This design was run with modified .lib files in place of the original ASAP7 PDK's. Gate delays, capacitances and power were changed (see the excerpt below), so these are not the results of the original ASAP7. The PDK's .lef, .gds and wire RC files are unchanged.

==> src/rtl/multicycle_controller.sv <==
// ============================================================================
// Module   : multicycle_controller
// Brief    : Main control FSM of the multi-cycle RV32I core with a shared
//            instruction/data memory port.
// Revision : 1.0 - initial release
// ============================================================================
`default_nettype none

module multicycle_controller (
  input  logic       clk_i,
  input  logic       rst_i,
  input  logic [6:0] op_code_i,
  input  logic       zero_i,
  input  logic       mem_ready_i,
  output logic       mem_req_o,
  output logic       mem_we_o,
  output logic       addr_src_o,
  output logic       ir_wr_o,
  output logic       pc_wr_o,
  output logic       reg_wr_en_o,
  output logic [1:0] alu_src_a_o,
  output logic [1:0] alu_src_b_o,
  output logic [1:0] alu_op_o,
  output logic [1:0] result_src_o,
  output logic       branch_o,
  output logic       retire_o,
  output logic       illegal_o,
  output logic [3:0] state_o
);

  localparam logic [6:0] OP_LOAD   = 7'b0000011;
  localparam logic [6:0] OP_STORE  = 7'b0100011;
  localparam logic [6:0] OP_RTYPE  = 7'b0110011;
  localparam logic [6:0] OP_ITYPE  = 7'b0010011;
  localparam logic [6:0] OP_BRANCH = 7'b1100011;
  localparam logic [6:0] OP_JAL    = 7'b1101111;

  typedef enum logic [3:0] {
    S_FETCH     = 4'd0,
    S_DECODE    = 4'd1,
    S_MEM_ADDR  = 4'd2,
    S_MEM_READ  = 4'd3,
    S_MEM_WB    = 4'd4,
    S_MEM_WRITE = 4'd5,
    S_EXEC_R    = 4'd6,
    S_EXEC_I    = 4'd7,
    S_ALU_WB    = 4'd8,
    S_BRANCH    = 4'd9,
    S_JAL       = 4'd10,
    S_TRAP      = 4'd11
  } state_e;

  state_e state_q, state_d;

  always_ff @(posedge clk_i) begin
    if (rst_i) state_q <= S_FETCH;
    else       state_q <= state_d;
  end

  always_comb begin
    state_d = state_q;
    case (state_q)
      S_FETCH:     if (mem_ready_i) state_d = S_DECODE;
      S_DECODE: begin
        case (op_code_i)
          OP_LOAD, OP_STORE: state_d = S_MEM_ADDR;
          OP_RTYPE:          state_d = S_EXEC_R;
          OP_ITYPE:          state_d = S_EXEC_I;
          OP_BRANCH:         state_d = S_BRANCH;
          OP_JAL:            state_d = S_JAL;
          default:           state_d = S_TRAP;
        endcase
      end
      // Opcode changing between DECODE and here is treated as illegal.
      S_MEM_ADDR: begin
        if (op_code_i == OP_LOAD)       state_d = S_MEM_READ;
        else if (op_code_i == OP_STORE) state_d = S_MEM_WRITE;
        else                            state_d = S_TRAP;
      end
      S_MEM_READ:  if (mem_ready_i) state_d = S_MEM_WB;
      S_MEM_WB:    state_d = S_FETCH;
      S_MEM_WRITE: if (mem_ready_i) state_d = S_FETCH;
      S_EXEC_R:    state_d = S_ALU_WB;
      S_EXEC_I:    state_d = S_ALU_WB;
      S_ALU_WB:    state_d = S_FETCH;
      S_BRANCH:    state_d = S_FETCH;
      S_JAL:       state_d = S_ALU_WB;
      S_TRAP:      state_d = S_TRAP;
      default:     state_d = S_TRAP;
    endcase
  end

  // Outputs decode the state register; reset masks everything to zero.
  always_comb begin
    mem_req_o    = 1'b0;
    mem_we_o     = 1'b0;
    addr_src_o   = 1'b0;
    ir_wr_o      = 1'b0;
    pc_wr_o      = 1'b0;
    reg_wr_en_o  = 1'b0;
    alu_src_a_o  = 2'b00;
    alu_src_b_o  = 2'b00;
    alu_op_o     = 2'b00;
    result_src_o = 2'b00;
    branch_o     = 1'b0;
    retire_o     = 1'b0;
    illegal_o    = 1'b0;
    state_o      = 4'd0;
    if (!rst_i) begin
      state_o = state_q;
      case (state_q)
        S_FETCH: begin
          mem_req_o    = 1'b1;
          alu_src_b_o  = 2'b10;
          result_src_o = 2'b10;
          ir_wr_o      = mem_ready_i;
          pc_wr_o      = mem_ready_i;
        end
        S_DECODE: begin
          alu_src_a_o = 2'b01;
          alu_src_b_o = 2'b01;
        end
        S_MEM_ADDR: begin
          alu_src_a_o = 2'b10;
          alu_src_b_o = 2'b01;
        end
        S_MEM_READ: begin
          mem_req_o  = 1'b1;
          addr_src_o = 1'b1;
        end
        S_MEM_WB: begin
          result_src_o = 2'b01;
          reg_wr_en_o  = 1'b1;
          retire_o     = 1'b1;
        end
        S_MEM_WRITE: begin
          mem_req_o  = 1'b1;
          mem_we_o   = 1'b1;
          addr_src_o = 1'b1;
          retire_o   = mem_ready_i;
        end
        S_EXEC_R: begin
          alu_src_a_o = 2'b10;
          alu_op_o    = 2'b10;
        end
        S_EXEC_I: begin
          alu_src_a_o = 2'b10;
          alu_src_b_o = 2'b01;
          alu_op_o    = 2'b10;
        end
        S_ALU_WB: begin
          reg_wr_en_o = 1'b1;
          retire_o    = 1'b1;
        end
        S_BRANCH: begin
          alu_src_a_o = 2'b10;
          alu_op_o    = 2'b01;
          branch_o    = 1'b1;
          retire_o    = 1'b1;
          pc_wr_o     = zero_i;
        end
        S_JAL: begin
          alu_src_a_o = 2'b01;
          alu_src_b_o = 2'b10;
          pc_wr_o     = 1'b1;
        end
        S_TRAP:  illegal_o = 1'b1;
        default: ;
      endcase
    end
  end

endmodule

`default_nettype wire

==> config.mk <==
export PLATFORM = asap7
export DESIGN_NAME = multicycle_controller
export DESIGN_NICKNAME = d
export VERILOG_FILES = /design/src/rtl/multicycle_controller.sv
export SDC_FILE = /design/constraint.sdc
export NUM_CORES = 1
export LEC_CHECK = 0
export ABC_AREA = 1
export BUFFER_PORTS_ARGS = -buffer_cell BUFx2_ASAP7_75t_R
export CORE_AREA = 2 2 6.7 6.9
export CORNER = TC
export DETAILED_ROUTE_END_ITERATION = 7
export DIE_AREA = 0 0 8.7 8.9
export HOLD_SLACK_MARGIN = 8.0
export MAX_ROUTING_LAYER = M5
export PLACE_DENSITY_LB_ADDON = 0.15
export SYNTH_ARGS = -nofsm -noshare
export SYNTH_HDL_FRONTEND = slang
export SYNTH_SLANG_ARGS = --single-unit
export TC_NLDM_LIB_FILES = /design/modified/asap7sc7p5t_AO_RVT_TT_nldm_211120.lib /design/modified/asap7sc7p5t_INVBUF_RVT_TT_nldm_220122.lib /design/modified/asap7sc7p5t_OA_RVT_TT_nldm_211120.lib /design/modified/asap7sc7p5t_SIMPLE_RVT_TT_nldm_211120.lib /design/modified/asap7sc7p5t_SEQ_RVT_TT_nldm_220123.lib
==> constraint.sdc <==
# times in ps, capacitances in fF
create_clock -name clk_i -period 560 [get_ports clk_i]
set_input_delay 56 -clock clk_i [delete_from_list [all_inputs] [get_ports clk_i]]
set_output_delay 56 -clock clk_i [all_outputs]
set_load 2 [all_outputs]
==> asap7_excerpts/config.mk <==
# From asap7/config.mk (excerpt)
# The design's config.mk overrides what is set with ?=.
export DONT_USE_CELLS          = *x1p*_ASAP7* *xp*_ASAP7*
export DONT_USE_CELLS          += SDF* ICG*
export PLACE_DENSITY ?= 0.60
export MIN_ROUTING_LAYER       ?= M2
export MIN_CLK_ROUTING_LAYER   ?= M4
export MAX_ROUTING_LAYER       ?= M7
==> asap7_excerpts/tech.lef <==
# From asap7/lef/asap7_tech_1x_201209.lef (excerpt)
LAYER M1
  TYPE ROUTING ;
  DIRECTION VERTICAL ;
  PITCH 0.036 ;
  WIDTH 0.018 ;
END M1
LAYER M2
  TYPE ROUTING ;
  DIRECTION HORIZONTAL ;
  WIDTH 0.018 ;
  PITCH 0.045 0.036 ;
END M2
LAYER M3
  TYPE ROUTING ;
  DIRECTION VERTICAL ;
  PITCH 0.036 ;
  WIDTH 0.018 ;
END M3
LAYER M4
  TYPE ROUTING ;
  DIRECTION HORIZONTAL ;
  PITCH 0.048 ;
  WIDTH 0.024 ;
END M4
LAYER M5
  TYPE ROUTING ;
  DIRECTION VERTICAL ;
  PITCH 0.048 ;
  WIDTH 0.024 ;
END M5
LAYER M6
  TYPE ROUTING ;
  DIRECTION HORIZONTAL ;
  PITCH 0.064 ;
  WIDTH 0.032 ;
END M6
LAYER M7
  TYPE ROUTING ;
  DIRECTION VERTICAL ;
  PITCH 0.064 ;
  WIDTH 0.032 ;
  TYPE ROUTING ;
  DIRECTION VERTICAL ;
END M7
# From asap7/lef/asap7sc7p5t_28_R_1x_220121a.lef (excerpt)
SITE asap7sc7p5t
  CLASS CORE ;
  SIZE 0.054 BY 0.270 ;
END asap7sc7p5t
==> asap7_excerpts/setRC.tcl <==
# From asap7/setRC.tcl (excerpt)
# Resistance in kohm and capacitance in fF, per um of wire. Final timing uses extracted values instead.
set_layer_rc -layer M2 -resistance 4.62311E-02 -capacitance 1.84542E-01
set_layer_rc -layer M3 -resistance 3.63251E-02 -capacitance 1.53955E-01
set_layer_rc -layer M4 -resistance 2.03083E-02 -capacitance 1.89434E-01
set_layer_rc -layer M5 -resistance 1.93005E-02 -capacitance 1.71593E-01
set_layer_rc -layer M6 -resistance 1.18619E-02 -capacitance 1.76146E-01
set_layer_rc -layer M7 -resistance 1.25311E-02 -capacitance 1.47030E-01
set_wire_rc -signal -resistance 3.23151E-02 -capacitance 1.73323E-01
set_wire_rc -clock -resistance 5.13971E-02 -capacitance 1.44549E-01
==> asap7_excerpts/modified/cells.lib <==
/* modified .lib (not the original values) */
/* Excerpt of the modified library that the flow read. Cells: for some kinds of gate, the type with
   the most total area after synthesis of run 1. It also covers part of the worst setup path after
   synthesis of run 1. Delay tables are given for some arcs of that path, cut to the rows and
   columns near its slews and loads. Further tables are examples, with their first few index points
   only. Units and nominal conditions, the same in each file, are given once. Everything else is
   left out. */
/* /design/modified/asap7sc7p5t_AO_RVT_TT_nldm_211120.lib (modified) */
library (asap7sc7p5t_AO_RVT_TT_nldm_211120) {
  delay_model : table_lookup;
  capacitive_load_unit (1,ff);
  leakage_power_unit : "1pW";
  time_unit : "1ps";
  voltage_unit : "1V";
  input_threshold_pct_fall : 50;
  input_threshold_pct_rise : 50;
  nom_voltage : 0.7;
  output_threshold_pct_fall : 50;
  output_threshold_pct_rise : 50;
  slew_lower_threshold_pct_fall : 10;
  slew_lower_threshold_pct_rise : 10;
  slew_upper_threshold_pct_fall : 90;
  slew_upper_threshold_pct_rise : 90;
  lu_table_template (delay_template_7x7_x1) {
    variable_1 : input_net_transition;
    variable_2 : total_output_net_capacitance;
  }
  cell (AOI21x1_ASAP7_75t_R) {
    area : 0.11664;
    leakage_power () {
      value : 76.1754;
    }
    pin (Y) {
      direction : output;
      function : "(!A1 * !B) + (!A2 * !B)";
      timing () {
        related_pin : "A1";
        timing_sense : negative_unate;
        timing_type : combinational;
        cell_rise (delay_template_7x7_x1) {
          index_1 ("5, 10");
          index_2 ("0.36, 0.72, 1.44");
          values ( \
            "7.81279, 9.27388, 12.0813", \
            "9.00534, 10.4526, 13.2768" \
          );
        }
      }
    }
    pin (A1) {
      direction : input;
      capacitance : 1.06802;
    }
    pin (A2) {
      direction : input;
      capacitance : 0.924757;
    }
    pin (B) {
      direction : input;
      capacitance : 1.089;
    }
  }
}
/* /design/modified/asap7sc7p5t_INVBUF_RVT_TT_nldm_220122.lib (modified) */
library (asap7sc7p5t_INVBUF_RVT_TT_nldm_211120) {
  lu_table_template (delay_template_7x7_x1) {
    variable_1 : input_net_transition;
    variable_2 : total_output_net_capacitance;
  }
  cell (BUFx4f_ASAP7_75t_R) {
    area : 0.11664;
    pin (Y) {
      direction : output;
      function : "A";
      timing () {
        related_pin : "A";
        timing_sense : positive_unate;
        timing_type : combinational;
        cell_rise (delay_template_7x7_x1) {
          index_1 ("10, 20");
          index_2 ("2.88, 5.76, 11.52");
          values ( \
            "22.6758, 26.8334, 34.3942", \
            "26.8083, 30.9155, 38.4311" \
          );
        }
      }
    }
    pin (A) {
      direction : input;
      capacitance : 0.994148;
    }
  }
  cell (BUFx6f_ASAP7_75t_R) {
    area : 0.1458;
    leakage_power () {
      value : 171.894;
    }
    pin (Y) {
      direction : output;
      function : "A";
    }
    pin (A) {
      direction : input;
      capacitance : 1.19084;
    }
  }
  cell (INVx1_ASAP7_75t_R) {
    area : 0.04374;
    leakage_power () {
      value : 25.0678;
    }
    pin (Y) {
      direction : output;
      function : "!A";
    }
    pin (A) {
      direction : input;
      capacitance : 0.51454;
    }
  }
  cell (INVx4_ASAP7_75t_R) {
    area : 0.08748;
    pin (Y) {
      direction : output;
      function : "!A";
      timing () {
        related_pin : "A";
        timing_sense : negative_unate;
        timing_type : combinational;
        cell_fall (delay_template_7x7_x1) {
          index_1 ("80, 160, 320");
          index_2 ("2.88, 5.76");
          values ( \
            "17.0122, 23.7376", \
            "21.9605, 31.1646", \
            "27.6866, 40.3653" \
          );
        }
      }
    }
    pin (A) {
      direction : input;
      capacitance : 1.93925;
    }
  }
}
/* /design/modified/asap7sc7p5t_OA_RVT_TT_nldm_211120.lib (modified) */
library (asap7sc7p5t_OA_RVT_TT_nldm_211120) {
  lu_table_template (delay_template_7x7_x1) {
    variable_1 : input_net_transition;
    variable_2 : total_output_net_capacitance;
  }
  cell (OAI21x1_ASAP7_75t_R) {
    area : 0.11664;
    leakage_power () {
      value : 60.2366;
    }
    pin (Y) {
      direction : output;
      function : "(!A1 * !A2) + (!B)";
      timing () {
        related_pin : "A1";
        timing_sense : negative_unate;
        timing_type : combinational;
        cell_rise (delay_template_7x7_x1) {
          index_1 ("5, 10, 20");
          index_2 ("0.72, 1.44");
          values ( \
            "10.8482, 13.8405", \
            "12.441, 15.4634", \
            "15.745, 18.9242" \
          );
        }
      }
    }
    pin (A1) {
      direction : input;
      capacitance : 0.912168;
    }
    pin (A2) {
      direction : input;
      capacitance : 0.781048;
    }
    pin (B) {
      direction : input;
      capacitance : 1.02557;
    }
  }
}
/* /design/modified/asap7sc7p5t_SIMPLE_RVT_TT_nldm_211120.lib (modified) */
library (asap7sc7p5t_SIMPLE_RVT_TT_nldm_211120) {
  lu_table_template (delay_template_7x7_x1) {
    variable_1 : input_net_transition;
    variable_2 : total_output_net_capacitance;
  }
  power_lut_template (power_template_7x7_x1) {
    variable_1 : input_transition_time;
    variable_2 : total_output_net_capacitance;
  }
  cell (AND3x1_ASAP7_75t_R) {
    area : 0.08748;
    leakage_power () {
      value : 37.2812;
    }
    pin (Y) {
      direction : output;
      function : "(A * B * C)";
      timing () {
        related_pin : "C";
        timing_sense : positive_unate;
        timing_type : combinational;
        cell_rise (delay_template_7x7_x1) {
          index_1 ("20, 40");
          index_2 ("0.72, 1.44, 2.88");
          values ( \
            "24.9944, 28.5776, 34.7652", \
            "27.7802, 31.4513, 37.7319" \
          );
        }
      }
    }
    pin (A) {
      direction : input;
      capacitance : 0.53078;
    }
    pin (B) {
      direction : input;
      capacitance : 0.497714;
    }
    pin (C) {
      direction : input;
      capacitance : 0.497061;
    }
  }
  cell (MAJx2_ASAP7_75t_R) {
    area : 0.13122;
    leakage_power () {
      value : 112.085;
    }
    pin (Y) {
      direction : output;
      function : "(A * B) + (A * C) + (B * C)";
      timing () {
        related_pin : "A";
        timing_sense : positive_unate;
        timing_type : combinational;
        cell_rise (delay_template_7x7_x1) {
          index_1 ("5, 10");
          index_2 ("1.44, 2.88");
          values ( \
            "19.6258, 23.1084", \
            "20.9618, 24.4374" \
          );
        }
      }
    }
    pin (A) {
      direction : input;
      capacitance : 0.549809;
    }
    pin (B) {
      direction : input;
      capacitance : 1.03749;
    }
    pin (C) {
      direction : input;
      capacitance : 0.882289;
    }
  }
  cell (NAND2x1_ASAP7_75t_R) {
    area : 0.08748;
    leakage_power () {
      value : 37.4066;
    }
    pin (Y) {
      direction : output;
      function : "(!A) + (!B)";
      internal_power () {
        related_pin : "B";
        rise_power (power_template_7x7_x1) {
          index_1 ("5, 10");
          index_2 ("0.72, 1.44");
          values ( \
            "0.170628, 0.177415", \
            "0.163915, 0.169233" \
          );
        }
      }
    }
    pin (A) {
      direction : input;
      capacitance : 1.02979;
    }
    pin (B) {
      direction : input;
      capacitance : 1.02994;
    }
  }
  cell (NAND2x2_ASAP7_75t_R) {
    area : 0.1458;
    pin (Y) {
      direction : output;
      function : "(!A) + (!B)";
      timing () {
        related_pin : "B";
        timing_sense : negative_unate;
        timing_type : combinational;
        cell_rise (delay_template_7x7_x1) {
          index_1 ("5, 10, 20");
          index_2 ("1.44, 2.88, 5.76");
          values ( \
            "8.72963, 11.8702, 17.933", \
            "10.5009, 13.6126, 19.6068", \
            "13.7198, 17.2577, 23.2574" \
          );
        }
      }
    }
    pin (A) {
      direction : input;
      capacitance : 1.99893;
    }
    pin (B) {
      direction : input;
      capacitance : 2.1211;
    }
  }
  cell (NOR2x1_ASAP7_75t_R) {
    area : 0.08748;
    leakage_power () {
      value : 48.4171;
    }
    pin (Y) {
      direction : output;
      function : "(!A * !B)";
      internal_power () {
        related_pin : "B";
        rise_power (power_template_7x7_x1) {
          index_1 ("5, 10, 20");
          index_2 ("0.72, 1.44");
          values ( \
            "0.216677, 0.220923", \
            "0.209807, 0.216342", \
            "0.205091, 0.208572" \
          );
        }
      }
    }
    pin (A) {
      direction : input;
      capacitance : 0.901224;
    }
    pin (B) {
      direction : input;
      capacitance : 0.915462;
    }
  }
  cell (NOR2x2_ASAP7_75t_R) {
    area : 0.1458;
    pin (Y) {
      direction : output;
      function : "(!A * !B)";
      timing () {
        related_pin : "A";
        timing_sense : negative_unate;
        timing_type : combinational;
        cell_fall (delay_template_7x7_x1) {
          index_1 ("10, 20");
          index_2 ("1.44, 2.88");
          values ( \
            "11.0746, 13.6803", \
            "14.4017, 17.4116" \
          );
        }
      }
    }
    pin (A) {
      direction : input;
      capacitance : 1.73771;
    }
    pin (B) {
      direction : input;
      capacitance : 1.84575;
    }
  }
}
/* /design/modified/asap7sc7p5t_SEQ_RVT_TT_nldm_220123.lib (modified) */
library (asap7sc7p5t_SEQ_RVT_TT_nldm_220123) {
  lu_table_template (delay_template_7x7) {
    variable_1 : input_net_transition;
    variable_2 : total_output_net_capacitance;
  }
  power_lut_template (passive_power_template_7x1) {
    variable_1 : input_transition_time;
  }
  cell (DFFHQNx1_ASAP7_75t_R) {
    area : 0.2916;
    leakage_power () {
      value : 179.195;
    }
    pin (QN) {
      direction : output;
      function : "IQN";
      timing () {
        related_pin : "CLK";
        timing_sense : non_unate;
        timing_type : rising_edge;
        cell_rise (delay_template_7x7) {
          index_1 ("5, 10");
          index_2 ("5.76, 11.52, 23.04");
          values ( \
            "88.333, 116.931, 172.17", \
            "90.4277, 119.026, 174.259" \
          );
        }
      }
    }
    pin (CLK) {
      direction : input;
      capacitance : 0.450999;
      internal_power () {
        when : "(!D * !QN)";
        fall_power (passive_power_template_7x1) {
          index_1 ("5, 10, 20");
          values ( \
            "0.52793, 0.524773, 0.519346" \
          );
        }
      }
    }
    pin (D) {
      direction : input;
      capacitance : 0.530881;
    }
    ff (IQN,IQNN) {
      clocked_on : "CLK";
      next_state : "!D";
    }
  }
}
(results with the modified .lib)
---- Yosys cells after proc, flatten, opt, wreduce, memory -nomap -nowiden ----
Index checks and enable logic that the tools add are counted.
storage, ports and cells
  input bits .............................. 11
  word-level logic and storage cells ...... 68
  output and inout port bits .............. 21
  bits in registers ....................... 4
operators by class
  reduce and logical (&&, ||, !) cells .... 13
  muxes and demuxes ....................... 34
  equality and inequality tests ........... 20
operators with widths
  kind                number
  $pmux 4 s7          1
  $mux 4              6
  $pmux 4 s5          1
  $eq 4x3->1 const B  4
  $eq 4x4->1 const B  4
  $mux 1              16
  $pmux 2 s2          4
  $eq 7x6->1 const B  2
  $eq 7x7->1 const B  2
  $reduce_or 2->1     6
  $reduce_or 3->1     4
  $eq 4x2->1 const B  2
  $mux 2              4
  $eq 7x2->1 const B  1
  $eq 7x5->1 const B  1
  $ne 2x2->1 const B  3
  $eq 4x1->1 const B  1
  $logic_not 4->1     1
  $reduce_or 4->1     1
  $pmux 1 s3          1
  $reduce_and 3->1    1
  $pmux 1 s2          1

---- Logic depth before layout (Yosys ltp) ----
Gate-level depths: netlist of run 1.
  depth in word-level cells ............... 4
  depth in mapped cells ................... 7
  mapped depth without buffers ............ 7

---- Worst setup path before layout of run 1 ----
Ideal clock, no wire load.
  path kind ............................... flip-flop to output port
  start point ............................. register state_q[1]
  end point ............................... output retire_o
  data arrival time ....................... 218.0 ps
  data required time ...................... 504.0 ps
  path buffers ............................ 1
  setup slack ............................. 286.0 ps
  cell stages (with the launch flop) ...... 7
  path through ............................ DFFHQNx1 INVx4 NOR2x2 AND3x1 BUFx4f NOR2x2 NAND2x2
on the way
  cells in the longest elaborated chain, start to end .. 4
  elaborated cells between the ends (all ways) .. 7
  those cells by class .................... 4 x eq/ne; 2 x mux; 1 x reduce/logical
RTL lines
  item                                             RTL line  source
  start: declaration                               53        state_e state_q, state_d;
  start signal: assignment                         57        else state_q <= state_d;
  $eq 4x4->1 / $eq 4x3->1 (equally long branches)  111       case (state_q)
  $reduce_or 3->1 (no source line)                 n/a
  $pmux 1 s2 (*)                                   111
  $mux 1 (*)                                       109       if (!rst_i) begin
  end: declaration                                 26        output logic retire_o,
Mark *: on every way between the ends. The rest lies on a longest branch, timed or not.

---- Worst setup path after layout of run 1 ----
  start point ............................. register state_q[0]
  end point ............................... output alu_src_a_o[1]
on the way
  cells in the longest elaborated chain, start to end .. 4
  elaborated cells between the ends (all ways) .. 10
  those cells by class .................... 6 x eq/ne; 2 x mux; 2 x reduce/logical
RTL lines
  item                                                                        RTL line  source
  $eq 4x4->1, or another cell as far along                                    111
  $reduce_or 4->1 (no source line) / $reduce_or 2->1 (equally long branches)  n/a
  $pmux 2 s2 (*)                                                              111
  $mux 2 (*)                                                                  109
  end: declaration                                                            21        output logic [1:0] alu_src_a_o,
Marks and branches as above.

---- Use of the excerpt's cells after synthesis of run 1 ----
cells by type
  cell type         number  area (um^2)
  NOR2x1            16      1.400
  DFFHQNx1          4       1.166
  NAND2x1           11      0.962
  AOI21x1           8       0.933
  AND3x1            7       0.612
  NOR2x2            4       0.583
  OAI21x1           5       0.583
  INVx1             13      0.569
  BUFx6f            2       0.292
  NAND2x2           2       0.292
  MAJx2             1       0.131
  BUFx4f            1       0.117
  INVx4             1       0.087
  other types (13)  33      3.397
  total             108     11.125

---- Worst setup path after synthesis of run 1, arc by arc ----
Ideal clock, no wire load.
start of the path
  path kind ............................... flip-flop to output port
  clock arrival at the launching flip-flop .. 0.0 ps
arcs
  cell type  pins       edges         input slew (ps)  load (fF)  cell delay (ps)  arrival at the output (ps)
  DFFHQNx1   CLK to QN  rise to rise  0.0              7.23       93.5             93.5
  INVx4      A to Y     rise to fall  88.3             3.40       18.8             112.3
  NOR2x2     B to Y     fall to rise  22.7             4.79       21.8             134.1
  AND3x1     C to Y     rise to rise  29.4             0.99       27.7             161.8
  BUFx4f     A to Y     rise to rise  14.8             4.75       27.3             189.2
  NOR2x2     A to Y     rise to fall  18.3             2.12       15.2             204.4
  NAND2x2    B to Y     fall to rise  15.6             2.00       13.6             218.0
end of the path
  data arrival time ....................... 218.0 ps
  data required time ...................... 504.0 ps
  setup slack ............................. 286.0 ps

(results with the modified .lib)
==> results of run 1 <==
==> kinds of logic after synthesis <==
kind of cell	count (synthesis)
simple gates	55
buf+inv	25
flops	4
compound gates	23
fa+ha+maj	1
==> cell usage after synthesis, drive strengths merged <==
cell type | n | share of area, %
AND3 | 7 | 5.5
DFFHQN | 4 | 10
OA21 | 2 | 1.8
INV | 17 | 7.9
AND5 | 1 | 1.0
BUF | 8 | 7.2
AO21 | 6 | 4.7
OAI21 | 5 | 5.2
OA211 | 1 | 1.0
NAND2 | 13 | 11
AND4 | 2 | 1.8
AOI211 | 1 | 1.6
MAJ | 1 | 1.2
NOR2 | 20 | 18
AND2 | 9 | 8.7
NAND3 | 2 | 2.9
AOI21 | 8 | 8.4
NOR3 | 1 | 1.4
==> area by class of cell <==
class                      count  area share (%)
tap                           34            7.19
multi-input combinational     79            60.0
sequential                     4            8.46
timing repair buffer          31            16.4
clock buffer                   3            1.59
inverter                      17            6.34
==> power by group through the flow <==
stage	clock (W)	combinational, W	sequential (W)
6_report	0.0000112	0.000110	0.0000233
3_5_place_dp	0	0.000111	0.0000235
3_3_place_gp	0	0.000111	0.0000235
2_1_floorplan	0	0.0000973	0.0000196
5_1_grt	0.0000120	0.000115	0.0000237
4_1_cts	0.0000113	0.000111	0.0000233
==> worst register-to-register path, stage by stage (launching register included) <==
cell and delay [ps]:
DFFHQNx1 108, NOR2x2 46, NAND2x1 29, NAND2x1 16, OAI21x1 16, OAI21x1 15, AOI21x1 12
==> per-layer routing <==
layer	up-vias	GRT usage, %
M1	394	-
M6	0	-
M3	42	7.68
M2	451	7.42
M7	-	-
M5	0	1.99
M4	15	1.77
==> worst min-delay path by stage <==
stage                            start  slack [ps]  cells after the start          to
after floorplan           op_code_i[4]          62                      2  state_q[3]
after global placement    op_code_i[5]          91                      4  state_q[0]
after detailed placement  op_code_i[5]          91                      4  state_q[0]
after CTS                 op_code_i[5]          43                      4  state_q[0]
after global routing      op_code_i[4]          42                      3  state_q[3]
final                     op_code_i[5]          43                      4  state_q[0]
==> stage by stage <==
step	std cells	worst slack, ps
global route	168	187
detailed placement	165	242
CTS	168	199
global placement	165	245
finish	168	200
floorplan	108	286
==> metrics.csv, run 1 <==
stage;metric;value;unit
status;status;complete, no violations;
finish;final_common_cell;BUFx2;
detailed_routing;drtIter0Drc;10;
clocking;cts_root_buf;BUFx2;
detailed_routing;wl_m2;91;microns
place;post-dp-hpwl;215;microns
critical_path;startpoint;state_q[0];
finish;final_area;13.8;sq um
die;die_y;8.90;microns
clocking;clock_path_buffers;2;
synth;synth_warnings;1;
pwr;p_leak;6.03;nW
clocking;cts_tree;built;
critical_path;critPathBufInv;3;
global_route;grt_start_max_net_pins;13;
place;place_area;13.6;sq um
die;start_util;52.2;%
critical_path;crit_path_max_incr_delay;104;ps
detailed_routing;wl_m4;22;microns
timing;rsz0062_at_grt;no;
finish;multi_input_area;8.28;sq um
synth;synth-simple-area-share;50.5;%
synth;synth-xor-area-share;0;%
clocking;post_cts_resized;0;
detailed_routing;highest_layer;M5;
hold_path;hp-class;in -> reg;
die;core;21.3;sq um
job;max_cap_violations;0;
timing;whs;43.0;ps
timing;clock_skew;1.81;ps
timing;hold_violations;0;
finish;regMostFlops;state_q;
global_route;grt_pass1_vias;897;
die;dieArea;77.4;sq um
pwr;cellPowerDensity;10500;nW/um^2
finish;final_layout_size_suffix_gt1_share;42.5;%
synth;synth_comb_area_leader;simple AND/OR/NAND/NOR gates;
finish;nets;147;
pwr;p_int;0.0000743;W
global_route;grt_pass1_wl;395;microns
pwr;p_sw;0.0000700;W
synth;synth_fa_ha_area_share;1.18;%
critical_path;r2r-start;state_q[0];
finish;regArea;1.17;sq um
global_route;grt_usage;5.04;%
synth;yosysSeqAreaShare;10.5;%
timing;fin_setup_tns;0;ps
die;die_w;8.70;microns
detailed_routing;wl_m3;113;microns
place;place_congestion;0.506;
synth;syn_area;11.1;sq um
clocking;worstSkewPairLatency;44;ps
synth;syn_avg_cell_area;0.103;sq um
timing;max_slew.worst_pin.slew;113;ps
die;ios;32;
detailed_routing;vias_per_cell;5.37;
finish;fillCellCount;138;
critical_path;worst_setup_path_start_kind;flop;
clocking;cts_sinks;4;
critical_path;cp_data_arrival_time;304;ps
pwr;totalPowerFinal;0.000144;W
critical_path;rr_endpoint;state_q[2];
die;rows;17;
finish;post-route-util;64.7;%
detailed_routing;drc;0;
clocking;hold_buffers;0;
timing;setup_viol;0;
detailed_routing;wl;242;microns
pwr;peakVddDrop;0.00363;V
critical_path;crit_family;flip-flops;
synth;synth_seq_cells;4;
finish;insertedDiodeCount;0;
critical_path;endpoint;alu_src_a_o[1];
pwr;power.share.combinational;76.1;%
synth;syn_inst;108;
detailed_routing;antenna_left;0;
pwr;clockPowerShare;7.7;%
finish;area_growth;24.0;%
clocking;cts_setup_buffers;0;
finish;reg_top3;state_q x4;
synth;synth_compound_area_share;22.8;%
finish;layout_common_cells;BUFx2 (34), NOR2x1 (16), INVx1 (13);
clocking;cts.clk_slew.worst_paths;11;ps
timing;min_period;360;ps
pwr;netSwitchingFraction;48.5;%
global_route;overflow;0;
pwr;seqPwrFrac;16.2;%
critical_path;cp.depth;7;
clocking;numCtsBuffers;3;
critical_path;slowest_stage;DFFHQNx1;
detailed_routing;drt_first_pass_iters;2;
timing;drv_slew;0;
synth;ys_types;26;
critical_path;reg2regPathDepth;6;
critical_path;r2r_slack;302;ps
critical_path;cp_max_fo;7;
critical_path;end_kind;primary output;
synth;synth_nets;119;
clocking;h-tree-depth;1;
critical_path;cp.required;504;ps
detailed_routing;avgRoutedWirePerCell;1.44;microns
timing;slew_headroom;64.8;%
timing;fmax;2780;MHz
critical_path;cp_cell_sequence;INVx3 -> NOR2x1 -> NAND2x2 -> INVx3 -> AO21x1 -> AO21x1 -> BUFx2;
place;io_buffer_count;31;
timing;period_share;64.3;%
critical_path;crit_type;reg -> out;
detailed_routing;vias;902;
finish;largest_reg_flops;4;
No activity file was read; power rests on OpenSTA's default activity.
==> inputs of run 2 (changes only) <==
--- a/config.mk
+++ b/config.mk
@@ -7,10 +7,10 @@
 export LEC_CHECK = 0
 export ABC_AREA = 1
 export BUFFER_PORTS_ARGS = -buffer_cell BUFx2_ASAP7_75t_R
-export CORE_AREA = 2 2 6.7 6.9
+export CORE_AREA = 2 2 7.1 7.3
 export CORNER = TC
 export DETAILED_ROUTE_END_ITERATION = 7
-export DIE_AREA = 0 0 8.7 8.9
+export DIE_AREA = 0 0 9.1 9.3
 export HOLD_SLACK_MARGIN = 8.0
 export MAX_ROUTING_LAYER = M5
 export PLACE_DENSITY_LB_ADDON = 0.15
==> constraint.sdc (replaced) <==
# times in ps, capacitances in fF
create_clock -name clk_i -period 320 [get_ports clk_i]
set_input_delay 32 -clock clk_i [delete_from_list [all_inputs] [get_ports clk_i]]
set_output_delay 32 -clock clk_i [all_outputs]
set_load 2 [all_outputs]
(results with the modified .lib)
==> run 2 against run 1 <==
  * Clock skew fell by 0.22 ps
  * Clock power rose by 67%
  * First-iteration DRC count rose by 10%
  * Non-clock buffer count rose by 5
  * Hold slack got worse by 24 ps
  * Utilization fell by 8.6 points
  * Wire length rose by 1.7%
==> metrics.csv, run 2 (synthesized netlist as in run 1, its figures left out) <==
stage;metric;value;unit;change
status;status;complete, no violations;;unchanged
detailed_routing;drtIter0Drc;11;;was 10
finish;multi_input_area;8.30;sq um;was 8.28 sq um
die;core;25.8;sq um;was 21.3 sq um
place;dp.cells;170;;was 165
finish;nets;152;;was 147
place;place_congestion;0.515;;was 0.506
detailed_routing;drc;0;;unchanged
detailed_routing;wl_m3;109;microns;was 113 microns
finish;regMostFlops;state_q;;unchanged
timing;period_share;97.1;%;
global_route;grt_usage;4.54;%;was 5.04%
detailed_routing;antenna_left;0;;unchanged
finish;fillCellCount;162;;was 138
timing;drv_slew;0;;unchanged
place;io_buffer_count;31;;unchanged
detailed_routing;avgRoutedWirePerCell;1.39;microns;was 1.44 microns
clocking;h-tree-depth;1;;unchanged
clocking;cts_tree;built;;unchanged
finish;area_growth;29.9;%;was 24.0%
clocking;numCtsBuffers;3;;unchanged
critical_path;worst_setup_path_start_kind;flop;;unchanged
timing;hold_violations;0;;unchanged
job;max_cap_violations;0;;unchanged
finish;regArea;1.20;sq um;was 1.17 sq um
detailed_routing;wl_m2;91;microns;unchanged
finish;final_layout_size_suffix_gt1_share;46.8;%;was 42.5%
timing;clock_skew;1.59;ps;was 1.81 ps
critical_path;r2r-start;state_q[0];;unchanged
critical_path;rr_endpoint;state_q[0];;was state_q[2]
timing;setup_slack;9.36;ps;was 200 ps
clocking;cts.clk_slew.worst_paths;11;ps;about the same
die;die_w;9.10;microns;was 8.70 microns
detailed_routing;drt_first_pass_iters;2;;unchanged
global_route;grt_pass1_wl;396;microns;was 395 microns
critical_path;reg2regPathDepth;7;;was 6
place;post-dp-hpwl;215;microns;about the same
clocking;cts_sinks;4;;unchanged
detailed_routing;vias_per_cell;5.13;;was 5.37
clocking;clock_path_buffers;2;;unchanged
finish;stdcell_count;177;;was 168
die;rows;19;;was 17
critical_path;cp.required;288;ps;was 504 ps
clocking;worstSkewPairLatency;42;ps;was 44 ps
timing;setup_viol;0;;unchanged
finish;reg_top3;state_q x4;;unchanged
finish;insertedDiodeCount;0;;unchanged
place;dpl_worst_slack;34.0;ps;was 242 ps
detailed_routing;wl_m4;29;microns;was 22 microns
hold_path;hp-class;in -> reg;;unchanged
critical_path;endpoint;alu_src_a_o[1];;unchanged
timing;fmax;3220;MHz;
timing;slew_headroom;77.8;%;was 64.8%
global_route;grt_start_max_net_pins;13;;unchanged
clocking;cts_root_buf;BUFx2;;unchanged
pwr;cellPowerDensity;18700;nW/um^2;was 10500 nW/um^2
global_route;grt_pass1_vias;889;;was 897
critical_path;r2r_slack;82;ps;was 302 ps
pwr;p_leak;6.44;nW;was 6.03 nW
critical_path;cp_data_arrival_time;279;ps;was 304 ps
finish;final_common_cell;BUFx2;;unchanged
critical_path;crit_type;reg -> out;;unchanged
detailed_routing;wl;246;microns;was 242 microns
timing;rsz0062_at_grt;no;;unchanged
critical_path;end_kind;primary output;;unchanged
timing;max_slew.worst_pin.slew;71.1;ps;was 113 ps
die;die_y;9.30;microns;was 8.90 microns
timing;fin_setup_tns;0;ps;unchanged
finish;layout_common_cells;BUFx2 (34), NOR2x1 (16), INVx1 (13);;unchanged
finish;largest_reg_flops;4;;unchanged
critical_path;startpoint;state_q[1];;was state_q[0]
place;place_area;13.8;sq um;was 13.6 sq um
detailed_routing;vias;908;;was 902
finish;final_area;14.4;sq um;was 13.8 sq um
timing;min_period;311;ps;
die;start_util;43.2;%;was 52.2%
pwr;peakVddDrop;0.00803;V;was 0.00363 V
global_route;overflow;0;;unchanged
die;dieArea;84.6;sq um;was 77.4 sq um
die;ios;32;;unchanged
timing;whs;19.3;ps;was 43.0 ps
critical_path;cp_max_fo;7;;unchanged
-- run 2: worst min path at each step --
stage | startpoint | endpoint | cells past startpoint
6_report | op_code_i[5] | state_q[0] | 4
3_3_place_gp | op_code_i[5] | state_q[0] | 4
3_5_place_dp | op_code_i[5] | state_q[0] | 4
2_1_floorplan | op_code_i[4] | state_q[3] | 2
5_1_grt | op_code_i[5] | state_q[0] | 4
4_1_cts | op_code_i[5] | state_q[0] | 4
-- run 2: final cells by class --
cell class	instances	area share [%]
Timing Repair Buffer	36	19.1
Multi-Input combinational cell	79	57.4
Clock buffer	3	1.51
Sequential cell	4	8.27
Tap cell	38	7.67
Inverter	17	6.05
-- run 2: metal layers --
metal	part of all wire (%)	track usage (%)	up-vias
M1	-	-	404
M2	37	7.25	455
M3	44	6.61	36
M4	12	1.64	13
M5	6.1	1.58	0
M6	0	-	0
M7	0	-	-
-- run 2: where the power goes --
part	total (W)	switching, W	internal, W
Sequential	0.0000375	0.0000119	0.0000256
Clock	0.0000187	0.00000498	0.0000137
Combinational	0.000214	0.000107	0.000107
-- run 2: critical path: stages, from the launching register on --
cell	delay, ps
DFFHQNx2	92
NOR2x1	35
NAND2x2	27
INVx3	13
AO21x1	21
AO21x1	19
BUFx2	27
-- run 2: per-stage QoR --
stage               power, W  utilization [%]
floorplan           0.000205                -
global placement    0.000235             53.5
detailed placement  0.000236             53.5
CTS                 0.000269             55.7
global route        0.000283             56.1
finish              0.000270             56.1
-- run 2: what timing repair did --
item / in CTS / in global routing
hold endpoints to repair: 0 / 0
hold buffers: 0 / 0
pin swaps: 0 / 0
gates cloned: 0 / 0
gates resized for setup: 2 / 1
setup buffers: 3 / 1
endpoints found under the setup margin: 6 / 2
==> inputs of run 3 (changes only) <==
==> constraint.sdc (replaced) <==
# times in ps, capacitances in fF
create_clock -name clk_i -period 320 [get_ports clk_i]
set_input_delay 32 -clock clk_i [delete_from_list [all_inputs] [get_ports clk_i]]
set_output_delay 32 -clock clk_i [all_outputs]
set_load 1 [all_outputs]
(results with the modified .lib)
==> run 3 against run 2 <==
  * Critical path depth is 1 higher
  * Die area stayed put
  * Power is 5.7% lower
  * Final cell count is 1.1% lower
  * Sequential share of layout area is 0.10 points higher
  * Critical path type unchanged
  * Largest power group unchanged
  * Highest routed layer unchanged
==> metrics.csv, run 3 (synthesized netlist as in run 1, its figures left out) <==
stage;metric;value;unit;change
global_route;grt_start_max_net_pins;13;;unchanged
place;place_congestion;0.515;;about the same
die;die_y;9.30;microns;unchanged
die;start_util;43.2;%;unchanged
detailed_routing;wl;244;microns;was 246 microns
timing;fin_setup_tns;0;ps;unchanged
timing;max_slew.worst_pin.slew;70.9;ps;was 71.1 ps
critical_path;cp_data_arrival_time;282;ps;was 279 ps
detailed_routing;vias_per_cell;5.18;;was 5.13
hold_path;hp-class;in -> reg;;unchanged
status;status;complete, no violations;;unchanged
die;rows;19;;unchanged
critical_path;rr_endpoint;state_q[0];;unchanged
place;post-dp-hpwl;215;microns;unchanged
pwr;power.share.combinational;76.8;%;was 79.2%
critical_path;cp.required;288;ps;about the same
timing;period_share;98.0;%;was 97.1%
pwr;peakVddDrop;0.00887;V;was 0.00803 V
global_route;grt_pass1_wl;385;microns;was 396 microns
finish;regMostFlops;state_q;;unchanged
global_route;grt_usage;4.42;%;was 4.54%
finish;reg_top3;state_q x4;;unchanged
pwr;cellPowerDensity;17800;nW/um^2;was 18700 nW/um^2
job;max_cap_violations;0;;unchanged
finish;final_common_cell;BUFx2;;unchanged
place;io_buffer_count;31;;unchanged
finish;post-route-util;55.4;%;was 56.1%
detailed_routing;drt_first_pass_iters;2;;unchanged
pwr;netSwitchingFraction;45.2;%;was 45.8%
finish;final_layout_size_suffix_gt1_share;46.0;%;was 46.8%
die;ios;32;;unchanged
finish;fillCellCount;162;;unchanged
finish;nets;150;;was 152
pwr;p_int;0.000140;W;was 0.000147 W
timing;min_period;314;ps;was 311 ps
timing;hold_violations;0;;unchanged
critical_path;r2r_slack;71;ps;was 82 ps
critical_path;reg2regPathDepth;7;;unchanged
pwr;seqPwrFrac;15.9;%;was 13.9%
clocking;h-tree-depth;1;;unchanged
hold_path;holdPathEnd;state_q[0];;unchanged
place;dpl_worst_slack;36.7;ps;was 34.0 ps
critical_path;crit_path_max_incr_delay;95;ps;was 92 ps
die;dieArea;84.6;sq um;unchanged
die;die_w;9.10;microns;unchanged
critical_path;crit_type;reg -> out;;unchanged
clocking;clock_path_buffers;2;;unchanged
timing;setup_viol;0;;unchanged
timing;slew_headroom;77.8;%;about the same
critical_path;slowest_stage;DFFHQNx2;;unchanged
global_route;grt_pass1_vias;865;;was 889
detailed_routing;avgRoutedWirePerCell;1.39;microns;about the same
die;core;25.8;sq um;unchanged
pwr;p_sw;0.000115;W;was 0.000124 W
finish;largest_reg_flops;4;;unchanged
clocking;cts.clk_slew.worst_paths;11;ps;about the same
hold_path;min_from;op_code_i[5];;unchanged
critical_path;cp_max_fo;6;;was 7
detailed_routing;antenna_left;0;;unchanged
critical_path;end_kind;primary output;;unchanged
critical_path;cp_cell_sequence;INVx3 -> NOR2x1 -> NAND2x2 -> INVx3 -> AO21x1 -> AO21x1 -> BUFx2;;was NOR2x1 -> NAND2x2 -> INVx3 -> AO21x1 -> AO21x1 -> BUFx2
detailed_routing;drtIter0Drc;7;;was 11
clocking;cts_tree;built;;unchanged
timing;whs;19.3;ps;about the same
finish;layout_common_cells;BUFx2 (34), NOR2x1 (16), INVx1 (13);;unchanged
global_route;overflow;0;;unchanged
timing;clock_skew;1.59;ps;unchanged
finish;insertedDiodeCount;0;;unchanged
clocking;cts_root_buf;BUFx2;;unchanged
timing;fmax;3190;MHz;was 3220 MHz
timing;setup_slack;6.36;ps;was 9.36 ps
clocking;numCtsBuffers;3;;unchanged
critical_path;worst_setup_path_start_kind;flop;;unchanged
timing;drv_slew;0;;unchanged
timing;rsz0062_at_grt;yes;;was no
pwr;clockPowerShare;7.4;%;was 6.9%
detailed_routing;drc;0;;unchanged
clocking;worstSkewPairLatency;42;ps;about the same
hold_path;holdPathStages;4;;unchanged
pwr;p_leak;6.33;nW;was 6.44 nW
detailed_routing;vias;907;;was 908
clocking;cts_sinks;4;;unchanged
critical_path;r2r-start;state_q[0];;unchanged
finish;area_growth;28.3;%;was 29.9%
[run 3: cell count changes in the layout (fill, tap and decap cells not counted), sizes merged]
| cell | delta |
|---|---|
| BUF | -2 |
[run 3: through the flow]
stage                     std cells  power [W]  cell area [sq um]
after floorplan                 108   0.000197               11.1
after global placement          170   0.000227               13.8
after detailed placement        170   0.000227               13.8
after CTS                       173   0.000246               14.0
after global routing            175   0.000267               14.3
final                           175   0.000255               14.3
[run 3: per-layer routing]
metal  part of all wire [%]  wire length (microns)  track usage [%]  vias up
M4                       12                     29             1.64       13
M5                      6.1                     15             1.58        0
M1                        -                      -                -      400
M6                        0                      0                -        0
M3                       45                    110             6.29       38
M2                       36                     88             7.16      456
M7                        0                      0                -        -
[run 3: critical path, delay by kind of cell, from the launching register on]
kind	cells	cell delay, ps
simple gates	2	48
compound gates	2	41
flops	1	95
buf+inv	3	55
[run 3: worst max-delay path by stage]
stage	end	from	cells past startpoint	slack, ps
after detailed placement	alu_src_a_o[1]	state_q[0]	7	37
after CTS	alu_src_a_o[1]	state_q[0]	7	0.4
after global placement	alu_src_a_o[1]	state_q[0]	7	43
final	alu_src_a_o[1]	state_q[0]	7	6
after global routing	alu_src_a_o[1]	state_q[0]	7	-2
after floorplan	alu_src_a_o[1]	state_q[1]	5	74
[run 3: cell type report]
type	instances	area, sq um	area share [%]
clock buffer	3	0.219	1.53
inverter	17	0.875	6.13
multi-input combinational	79	8.30	58.1
sequential	4	1.20	8.38
tap	38	1.11	7.76
timing repair buffer	34	2.58	18.1
[run 3: repair_timing]
item                       4_1_cts  5_1_grt
setup buffers                    0        2
gates resized for setup          2        1
hold buffers                     0        0
hold endpoints to repair         0        0
setup endpoints to repair        5        3
[run 3: power by group through the flow]
stage	clock, W	sequential (W)	combinational [W]
after floorplan	0	0.0000344	0.000162
after global placement	0	0.0000405	0.000186
after detailed placement	0	0.0000410	0.000186
after CTS	0.0000189	0.0000415	0.000186
after global routing	0.0000196	0.0000411	0.000207
final	0.0000187	0.0000404	0.000196
